$ cat src/rtl/writeback_arbiter.sv
// Register file write-port arbiter: merges the in-order pipeline writeback with
// a FIFO-buffered multi-cycle result stream, and exports a pending-destination mask.
module writeback_arbiter #(
    parameter int DEPTH      = 4,
    parameter int STARVE_LIM = 8,
    parameter int DATA_W     = 32
) (
    input  logic                    clk,
    input  logic                    rst_n,
    input  logic                    pipe_valid,
    input  logic [4:0]              pipe_rd,
    input  logic [DATA_W-1:0]       pipe_data,
    output logic                    pipe_stall,
    input  logic                    mc_valid,
    output logic                    mc_ready,
    input  logic [4:0]              mc_rd,
    input  logic [DATA_W-1:0]       mc_data,
    output logic [4:0]              rd,
    output logic                    wr_en,
    output logic [DATA_W-1:0]       rd_value,
    output logic [31:0]             pend_mask,
    output logic [$clog2(DEPTH):0]  fifo_count
);

    localparam int PW = $clog2(DEPTH);
    localparam int CW = PW + 1;
    localparam int SW = $clog2(STARVE_LIM + 1);

    logic [4:0]        rd_mem   [DEPTH];
    logic [DATA_W-1:0] data_mem [DEPTH];
    logic [PW-1:0]     wr_ptr;
    logic [PW-1:0]     rd_ptr;
    logic [CW-1:0]     cnt;
    logic [SW-1:0]     starve_cnt;

    logic fifo_ne;
    logic push;
    logic pop;
    logic pipe_win;
    logic [PW-1:0] off;

    assign fifo_count = cnt;
    assign fifo_ne    = (cnt != '0);
    assign mc_ready   = (cnt < CW'(DEPTH));

    // Destination 0 completes the handshake but is dropped: x0 is never written.
    assign push       = mc_valid & mc_ready & (mc_rd != 5'd0);

    // Stage p0: combinational arbitration
    assign pipe_stall = (starve_cnt == SW'(STARVE_LIM));
    assign pipe_win   = ~pipe_stall & pipe_valid & (pipe_rd != 5'd0);
    assign pop        = fifo_ne & ~pipe_win;

    always_comb begin
        pend_mask = '0;
        off       = '0;
        for (int i = 0; i < DEPTH; i++) begin
            off = PW'(i) - rd_ptr;
            if ({1'b0, off} < cnt)
                pend_mask[rd_mem[i]] = 1'b1;
        end
        pend_mask[0] = 1'b0;
    end

    always_ff @(posedge clk) begin
        if (push) begin
            rd_mem[wr_ptr]   <= mc_rd;
            data_mem[wr_ptr] <= mc_data;
        end
    end

    // Stage p1: FIFO bookkeeping and registered write port
    always_ff @(posedge clk or negedge rst_n) begin
        if (!rst_n) begin
            wr_ptr     <= '0;
            rd_ptr     <= '0;
            cnt        <= '0;
            starve_cnt <= '0;
            rd         <= '0;
            wr_en      <= 1'b0;
            rd_value   <= '0;
        end else begin
            if (push)
                wr_ptr <= wr_ptr + PW'(1);
            if (pop)
                rd_ptr <= rd_ptr + PW'(1);

            case ({push, pop})
                2'b10:   cnt <= cnt + CW'(1);
                2'b01:   cnt <= cnt - CW'(1);
                default: cnt <= cnt;
            endcase

            if (!fifo_ne || pop)
                starve_cnt <= '0;
            else if (pipe_win)
                starve_cnt <= starve_cnt + SW'(1);

            if (pipe_win) begin
                wr_en    <= 1'b1;
                rd       <= pipe_rd;
                rd_value <= pipe_data;
            end else if (pop) begin
                wr_en    <= 1'b1;
                rd       <= rd_mem[rd_ptr];
                rd_value <= data_mem[rd_ptr];
            end else begin
                wr_en    <= 1'b0;
            end
        end
    end

endmodule

$ cat config.mk
export PLATFORM = ihp-sg13g2
export DESIGN_NAME = writeback_arbiter
export DESIGN_NICKNAME = d
export VERILOG_FILES = /design/src/rtl/writeback_arbiter.sv
export SDC_FILE = /design/constraint.sdc
export NUM_CORES = 1
export LEC_CHECK = 0
export BUFFER_PORTS_ARGS = -buffer_cell sg13g2_buf_4
export CAP_MARGIN = 20
export CORE_ASPECT_RATIO = 1.5
export CORE_MARGIN = 18
export CORE_UTILIZATION = 63
export CTS_CLUSTER_DIAMETER = 100
export DETAILED_ROUTE_END_ITERATION = 16
export PLACE_DENSITY_LB_ADDON = 0.1
export RECOVER_POWER = 100
export SYNTH_ARGS = -nofsm -noshare
export SYNTH_HDL_FRONTEND = slang
export SYNTH_SLANG_ARGS = --single-unit
export TNS_END_PERCENT = 20
$ cat constraint.sdc
create_clock -name clk -period 2.2 [get_ports clk]
set_input_delay 0.44 -clock clk [delete_from_list [all_inputs] [get_ports clk]]
set_output_delay 0.44 -clock clk [all_outputs]
set_load 0.02 [all_outputs]
==> Word level (Yosys, flattened, before mapping) <==
Memories as Yosys holds them, arrays and structs flattened.
Index checks and enable logic that the tools add are counted.
W data, S select, Z words.
{ "word_totals": {"regBits": 49, "mem_bits_rw": 148, "wordCells": 79, "memories": 2} }
{ "memory_table": {"columns": ["name", "depth", "width", "read_ports", "rd_ports_with_merged_regs", "write_ports", "line", "text"], "rows": [
  ["data_mem", 4, 32, 1, 0, 1, "30", "logic [DATA_W-1:0] data_mem [DEPTH];"],
  ["rd_mem", 4, 5, 5, 0, 1, "29", "logic [4:0] rd_mem [DEPTH];"]
]} }
{ "classes": {"add_sub_neg": 9, "n_lt_le_gt_ge": 13, "n_eq_ne": 3, "n_mux": 23, "n_bitwise": 10, "n_reduce_logical": 12} }
{ "ops": {"columns": ["cell", "count"], "rows": [
  ["$mux W32", 6],
  ["$or A32 B32 Y32", 3],
  ["$lt A5 B6 Y1 const B", 4],
  ["$demux W1 S5", 4],
  ["$ge A5 B1 Y1 const B", 4],
  ["$lt A2 B3 Y1", 4],
  ["$mux W5", 2],
  ["$reduce_bool A5 Y1", 2],
  ["$mux W1", 8],
  ["$mux W4", 2],
  ["$pmux W3 S2", 1],
  ["$reduce_bool A2 Y1", 3],
  ["$and A1 B1 Y1", 5],
  ["$add A2 B1 Y2 const B", 2],
  ["$add A4 B1 Y4 const B", 1],
  ["$eq A4 B4 Y1 const B", 1],
  ["$logic_and A1 B1 Y1", 4],
  ["$sub A1 B2 Y2 const A", 2],
  ["$sub A2 B2 Y2 const A", 2],
  ["$add A3 B1 Y3 const B", 1],
  ["$lt A3 B3 Y1 const B", 1],
  ["$reduce_bool A3 Y1", 1],
  ["$sub A3 B1 Y3 const B", 1],
  ["$eq A2 B1 Y1 const B", 1],
  ["4 further kinds", 5]
]} }

==> Longest topological paths before layout <==
Gate-level depths: netlist of the first run.
An unclocked memory read counts as a cell.
{ "depth": {"word_depth": 12, "depth_mapped": 8, "mapped_depth_nobuf": 4} }

==> Worst setup path before layout of the first run <==
OpenSTA, ideal clock, no wires.
{ "synth_path": {"kind": "flip-flop to output port", "start": "reg cnt[0], in the netlist fifo_count[0]", "end": "out pend_mask[10]", "arrival_time_ns": 1.030, "required_time_ns": 1.760, "slack_ns": 0.730, "stages_incl_launch_ff": 8, "n_path_buf": 3, "path_cell_list": "dfrbpq_1 > buf_2 > nor2b_1 > a221oi_1 > buf_1 > buf_2 > o21ai_1 > nand4_1"} }
{ "synth_via": {"elab_chain_len": 8} }
{ "synth_lines": {"columns": ["item", "line", "text"], "rows": [
  ["start: declaration", "33", "logic [CW-1:0] cnt;"],
  ["start signal: assignment", "89", "2'b10: cnt <= cnt + CW'(1);"],
  ["start signal: assignment", "90", "2'b01: cnt <= cnt - CW'(1);"],
  ["start signal: assignment", "91", "default: cnt <= cnt;"],
  ["$lt A2 B3 Y1", "59", "if ({1'b0, off} < cnt)"],
  ["$mux W32", "59", null],
  ["$or A32 B32 Y32 (no source line)", null, null],
  ["$mux W32", "59", null],
  ["$or A32 B32 Y32 (no source line)", null, null],
  ["$mux W32", "59", null],
  ["$or A32 B32 Y32 (no source line)", null, null],
  ["$mux W32 (*)", "59", null],
  ["end: declaration", "21", "output logic [31:0] pend_mask,"]
]} }
Every way passes the cells marked *; elsewhere a longest branch is shown, timed or not.

==> Worst setup path after layout of the first run <==
{ "layout_path": {"start": "reg rd_ptr[1]", "end": "out pend_mask[12]"} }
{ "layout_via": {"elab_chain_len": 9} }
{ "layout_lines": {"columns": ["item", "line", "text"], "rows": [
  ["start: declaration", "32", "logic [PW-1:0] rd_ptr;"],
  ["start signal: assignment", "86", "rd_ptr <= rd_ptr + PW'(1);"],
  ["$sub A1 B2 Y2", "58", "off = PW'(i) - rd_ptr;"],
  ["$lt A2 B3 Y1", "59", null],
  ["$mux W32", "59", null],
  ["$or A32 B32 Y32 (no source line)", null, null],
  ["$mux W32", "59", null],
  ["$or A32 B32 Y32 (no source line)", null, null],
  ["$mux W32", "59", null],
  ["$or A32 B32 Y32 (no source line)", null, null],
  ["$mux W32 (*)", "59", null]
]} }
Marked as above.

==> results.json, run 1 <==
{
  "holdPathStages": 3,
  "synth_top_area_share_pct": 49.1,
  "fin_crit_sh_pct": 94.7,
  "hold_class": "in2reg",
  "critPathMaxFanout": 7,
  "seq_power_share_pct": 46.5,
  "portBuffers": 151,
  "hold_start": "pipe_data[17]",
  "synth_seq_area_share_pct": 49.1,
  "nNetsFinal": 1425,
  "nFillCells": 1254,
  "syn_inst": 984,
  "clock_latency_ps": 380,
  "syn-cell-area_um2": 19600,
  "cp-end-kind": "output pin",
  "switching_share_pct": 28.6,
  "synth_largest_area_cell": "dfrbpq_1",
  "h-tree-depth": 5,
  "synth_cell_types": 33,
  "drive_above_1_share_pct": 11.7,
  "yosysWarnings": 1,
  "vias": 8759,
  "diodes": 0,
  "start_util_pct": 64.7,
  "min_period_ps": 2080,
  "area_growth_pct": 20.0,
  "rsz0062_at_grt": "false",
  "maxCapViolations": 0,
  "die_y_um": 252,
  "dieArea_um2": 45500,
  "status": "finished with violations",
  "grt_pass1_wl_um": 63100,
  "grt_pass1_vias": 8702,
  "combinationalPowerShare_pct": 34.7,
  "drcViolationCount": 0,
  "r2r-start": "fifo_count[2]",
  "drtIter0Drc": 764,
  "clk_pin_slew_worst_paths_ps": 30,
  "pre_cts_slack_ps": 353,
  "finalHoldViolations": 0,
  "clockRootBuffer": "buf_8",
  "p_switching_uw": 4970,
  "synth-seq-cells": 197,
  "rows": 56,
  "n_tap_cell": 0,
  "violations": "fanout limit",
  "finalSetupViolCount": 0,
  "wl_metal2_um": 22800,
  "critPathKind": "reg2out",
  "min_to": "rd_value[17]",
  "worstMarginPinSlew_ps": 445,
  "via_per_inst": 6.49,
  "dr_wl_metal4_um": 2430,
  "numClockSinks": 197,
  "leakage_uw": 0.600,
  "grt_max_degree": 17,
  "clockBufferDepth": 3,
  "wl_per_cell_um": 30.8,
  "p_int_uw": 12400,
  "slew_viol_final": 0,
  "cts_tree": "built",
  "io_pins": 153,
  "reg2reg_depth": 7,
  "clkPwrFrac_pct": 18.9,
  "r2r-end": "data_mem[1][23]",
  "die_x_um": 180,
  "wl_metal3_um": 16300,
  "antenna_found_initial": 0,
  "fin_hold_ws_ps": 222,
  "start_kind": "flop",
  "finalClockSkew_ps": 14.5,
  "finalSetupTns_ps": 0,
  "register_area_um2": 9650,
  "track_usage_pct": 12.1,
  "ant_nets": 0,
  "first_pass_iters": 5,
  "routed.top_layer": "Metal5",
  "dp_hpwl_um": 32000,
  "routed_wirelength_um": 41600,
  "r2r_slack_ps": 190,
  "fanout_violations": 1,
  "setup_ws_ps": 116,
  "core_area_um2": 30400,
  "ir_drop_v": 0.00897,
  "timing.fmax_mhz": 480,
  "cts_made_buffers": 49,
  "cp.arrival_ps": 1640,
  "synthTopCellsByArea": "dfrbpq_1, mux2_1, mux4_1",
  "multiInputGateArea_um2": 8510,
  "powerDensity_nw_per_um2": 736,
  "overflow": 0,
  "maxSlewHeadroom_pct": 82.2,
  "required_ps": 1760,
  "avgSynthCellArea_um2": 20.0,
  "gp_congestion": 0.536
}
-- layout by cell type, fill, tap and decap left out, drive strengths merged --
cell	synthesis	routed
a21o	2	2
a21oi	42	42
a221oi	4	4
a22oi	1	1
and2	8	8
and3	2	2
buf	116	330
dfrbpq	197	197
inv	16	21
mux2	148	148
mux4	37	37
nand2	47	47
nand2b	12	12
nand3	35	35
nand3b	17	17
nand4	54	54
nor2	26	26
nor2b	47	47
nor3	37	37
nor4	23	23
o21ai	101	101
or2	2	2
tiehi	1	148
tielo	1	1
xnor2	5	5
xor2	3	3
-- flip-flops by register name (all words and copies together), names as in the netlist --
| signal | flops |
|---|---|
| rd_value | 32 |
| rd_ptr | 2 |
| starve_cnt | 4 |
| wr_ptr | 2 |
| rd_mem | 20 |
| fifo_count | 3 |
| rd | 5 |
| wr_en | 1 |
| data_mem | 128 |
-- repair_timing --
| action | 4_1_cts | 5_1_grt |
|---|---|---|
| gates resized for setup | 0 | 19 |
| setup endpoints to repair | 0 | 31 |
| setup buffers | 0 | 1 |
| hold buffers | 0 | 0 |
-- synth_stat cells --
library cell,n
nor3_1,37
dfrbpq_1,197
or2_1,2
buf_16,6
tiehi,1
a22oi_1,1
nand3_1,35
nand2b_1,11
xnor2_1,5
nand2_1,47
a21oi_1,41
buf_2,25
a21oi_2,1
and3_1,2
buf_1,64
buf_4,9
tielo,1
nand4_1,54
nor2_1,26
inv_1,16
nor4_2,1
nor2b_1,47
nor4_1,22
xor2_1,3
a21o_1,2
a221oi_1,4
and2_1,8
buf_8,12
nand3b_1,17
o21ai_1,101
nand2b_2,1
mux4_1,37
mux2_1,148
-- cell type report --
type | count | share of cell area, %
clock buffer | 49 | 6.38
clock inverter | 5 | 0.115
inverter | 16 | 0.370
multi-input combinational | 653 | 36.1
sequential | 197 | 41.0
tie | 149 | 4.59
timing repair buffer | 281 | 11.5
-- layer usage --
metal   track usage, %  vias up
Metal1               -     4339
Metal2            33.2     4079
Metal3            16.6      339
Metal4           0.555        2
Metal5               0        -
-- worst max path at each step --
stage / start / to / slack (ps) / cells after the start
3_5_place_dp: mc_rd[3] / data_mem[3][6] / 350 / 7
4_1_cts: fifo_count[0] / pend_mask[12] / 20 / 9
2_1_floorplan: fifo_count[0] / pend_mask[10] / 730 / 7
6_report: rd_ptr[1] / pend_mask[12] / 120 / 9
3_3_place_gp: mc_rd[3] / data_mem[3][6] / 410 / 7
5_1_grt: rd_ptr[1] / pend_mask[22] / 7 / 9
-- metrics by stage --
stage,power (uW),instances,util [%],instance area [um^2]
detailed placement,14300,1295,74.0,22500
global route,18100,1350,77.6,23600
finish,17400,1350,77.6,23600
CTS,17600,1349,79.1,24000
global placement,14100,1295,74.0,22500
floorplan,12600,1131,-,20700
-- critical path, stage by stage (launching register included) --
cell and delay (ps):
dfrbpq_1 220, buf_1 210, nor2b_1 70, a221oi_1 100
buf_2 170, buf_2 140, buf_2 120, o21ai_1 70
nand4_1 60, buf_4 110
-- logic make-up (layout without fill, tap and decap cells) --
group                     count (synthesis)  count (layout)  synth area share (%)
AOI/OAI and AO/OA                       150             150                  7.11
xor gates and xnor gates                  8               8                 0.591
buffers and inverters                   132             351                  7.45
DFF                                     197             197                  49.1
muxes                                   185             185                  20.8
other                                     2             149                0.0739
and+or+nand+nor                         310             310                  14.8
-- power by group through the flow --
stage / clock network, uW / logic (uW) / registers, uW
floorplan: 0 / 4710 / 7860
global placement: 0 / 6090 / 8030
detailed placement: 0 / 6180 / 8110
CTS: 3280 / 6240 / 8080
global route: 3440 / 6490 / 8200
finish: 3270 / 6010 / 8060
Note: power is estimated with default switching activity, not from simulation.
==> inputs of run 2 (changes only) <==
--- a/config.mk
+++ b/config.mk
@@ -9,7 +9,8 @@
 export CAP_MARGIN = 20
 export CORE_ASPECT_RATIO = 1.5
 export CORE_MARGIN = 18
-export CORE_UTILIZATION = 63
+export CORE_UTILIZATION = 64
+export CTS_BUF_LIST = sg13g2_buf_4 sg13g2_buf_8
 export CTS_CLUSTER_DIAMETER = 100
 export DETAILED_ROUTE_END_ITERATION = 16
 export PLACE_DENSITY_LB_ADDON = 0.1
==> results.json, run 2 (synthesized netlist as in run 1, its figures left out) <==
{
  "maxCapViolations": 0,
  "reg2reg_depth": 7,
  "grt_pass1_wl_um": 64200,
  "cts_tree": "built",
  "first_pass_iters": 5,
  "layout_common_cells": "dfrbpq_1, buf_1, mux2_1, tiehi, o21ai_1",
  "fin_util_pct": 77.0,
  "core_area_um2": 30200,
  "r2r-end": "rd_value[6]",
  "min_to": "rd_value[26]",
  "cts_hold_buf": 0,
  "timing.fmax_mhz": 485,
  "n_tap_cell": 0,
  "critPathMaxFanout": 8,
  "switching_share_pct": 29.2,
  "top_register": "data_mem",
  "r2r-start": "rd_ptr[0]",
  "cp_slowest_stage_delay_ps": 210,
  "worst-path-buf-inv": 5,
  "hold_class": "in2reg",
  "maxSlewHeadroom_pct": 81.6,
  "fanout_violations": 1,
  "dieArea_um2": 44900,
  "clockBufferDepth": 3,
  "dp_cells": 1299,
  "status": "finished with violations",
  "rows": 56,
  "io_pins": 153,
  "dp_hpwl_um": 32300,
  "grt_pass1_vias": 8824,
  "antenna_found_initial": 0,
  "diodes": 0,
  "area_growth_pct": 18.3,
  "clk_pin_slew_worst_paths_ps": 30,
  "routed_wirelength_um": 42100,
  "finalClockSkew_ps": 13.1,
  "hold_start": "pipe_data[26]",
  "clock_latency_ps": 310,
  "wl_per_cell_um": 31.1,
  "path_cells": "buf_2 > buf_4 > nor2b_1 > a221oi_1 > buf_2 > buf_1 > o21ai_1 > nand4_1 > buf_1",
  "powerDensity_nw_per_um2": 723,
  "die_x_um": 179,
  "min_period_ps": 2060,
  "largest_register_ffs": 128,
  "design_area_um2": 23200,
  "critPathKind": "reg2out",
  "placed_area_um2": 22600,
  "cts_made_buffers": 49,
  "overflow": 0,
  "gp_congestion": 0.562,
  "nNetsFinal": 1428,
  "seq_power_share_pct": 47.9,
  "leakage_uw": 0.598,
  "finalHoldViolations": 0,
  "track_usage_pct": 12.6,
  "cp_top_family": "buffers and inverters",
  "ir_drop_v": 0.0132,
  "clkPwrFrac_pct": 15.9,
  "p_total_uw": 16800,
  "cts_setup_buffers": 0,
  "p_int_uw": 11900,
  "violations": "fanout limit",
  "grt_max_degree": 17,
  "via_per_inst": 6.54,
  "cp-end-kind": "output pin",
  "start_kind": "flop",
  "drive_above_1_share_pct": 11.0,
  "ant_nets": 0,
  "fin_cells": 1353,
  "vias": 8845,
  "cp.arrival_ps": 1620,
  "finalSetupViolCount": 0,
  "slew_viol_final": 0,
  "slowest_stage": "dfrbpq_2",
  "drcViolationCount": 0,
  "die_y_um": 251,
  "layout_commonest_cell": "dfrbpq_1",
  "numClockSinks": 197,
  "portBuffers": 151,
  "reg_top3": "data_mem x128, rd_value x32, rd_mem x20",
  "clockRootBuffer": "buf_8",
  "required_ps": 1760,
  "worstMarginPinSlew_ps": 462,
  "fin_crit_sh_pct": 93.6,
  "r2r_slack_ps": 330,
  "combinationalPowerShare_pct": 36.2,
  "drtIter0Drc": 703,
  "h-tree-depth": 5,
  "nFillCells": 1244,
  "p_switching_uw": 4900,
  "start_util_pct": 65.1,
  "holdPathStages": 3
}
## run 2: changes by cell type in the layout (fill, tap and decap cells not counted), moves of 2 or more
cell,delta
buf_4,-2
buf_2,-9
buf_1,+12
buf_8,+18
buf_16,-16
## run 2: per-layer routing
metal / wire, um / GRT usage [%] / part of all wire (%)
Metal4: 3200 / 1.33 / 7.6
Metal2: 21900 / 33.0 / 52
Metal5: 114 / 0 / 0.27
Metal3: 16800 / 17.8 / 40
## run 2: area by class of cell
type | instances | area (um^2) | share of cell area [%]
Inverter | 16 | 87.1 | 0.375
Sequential cell | 197 | 9650 | 41.5
Timing Repair Buffer | 284 | 2730 | 11.7
Clock buffer | 49 | 1160 | 4.97
Multi-Input combinational cell | 653 | 8510 | 36.6
Clock inverter | 5 | 27.2 | 0.117
Tie cell | 149 | 1080 | 4.65
## run 2: power groups by stage
stage	sequential, uW	clock [uW]	combinational (uW)
finish	8050	2670	6070
global route	8190	2820	6530
CTS	8070	2670	6300
detailed placement	8100	0	6230
global placement	8020	0	6120
floorplan	7860	0	4710
## run 2: worst max path at each step
stage             startpoint             to  slack, ps  depth (start not counted)
6_report           rd_ptr[1]   pend_mask[3]        140                          9
4_1_cts            rd_ptr[1]  pend_mask[18]         10                          8
3_3_place_gp       rd_ptr[1]   pend_mask[3]        350                          9
3_5_place_dp       rd_ptr[0]    rd_value[6]        280                          7
2_1_floorplan  fifo_count[0]  pend_mask[10]        730                          7
5_1_grt        fifo_count[0]  pend_mask[17]        -10                          7
## run 2: worst min-delay path, delay by kind of cell
kind,cells,cell delay [ps]
AO/OA/AOI/OAI,1,40
buffers and inverters,1,60
AND/OR/NAND/NOR,1,30
## run 2: stage by stage
stage	hold WS (ps)	setup TNS (ps)	setup WS, ps
2_1_floorplan	289	0	730
3_3_place_gp	308	0	349
3_5_place_dp	310	0	281
4_1_cts	275	0	13.7
5_1_grt	241	-19.8	-9.66
6_report	291	0	140
## run 2: timing repair
| item | 4_1_cts | 5_1_grt |
|---|---|---|
| endpoints found under the setup margin | 9 | 30 |
| resized for setup | 2 | 9 |
| pin swaps | 0 | 2 |
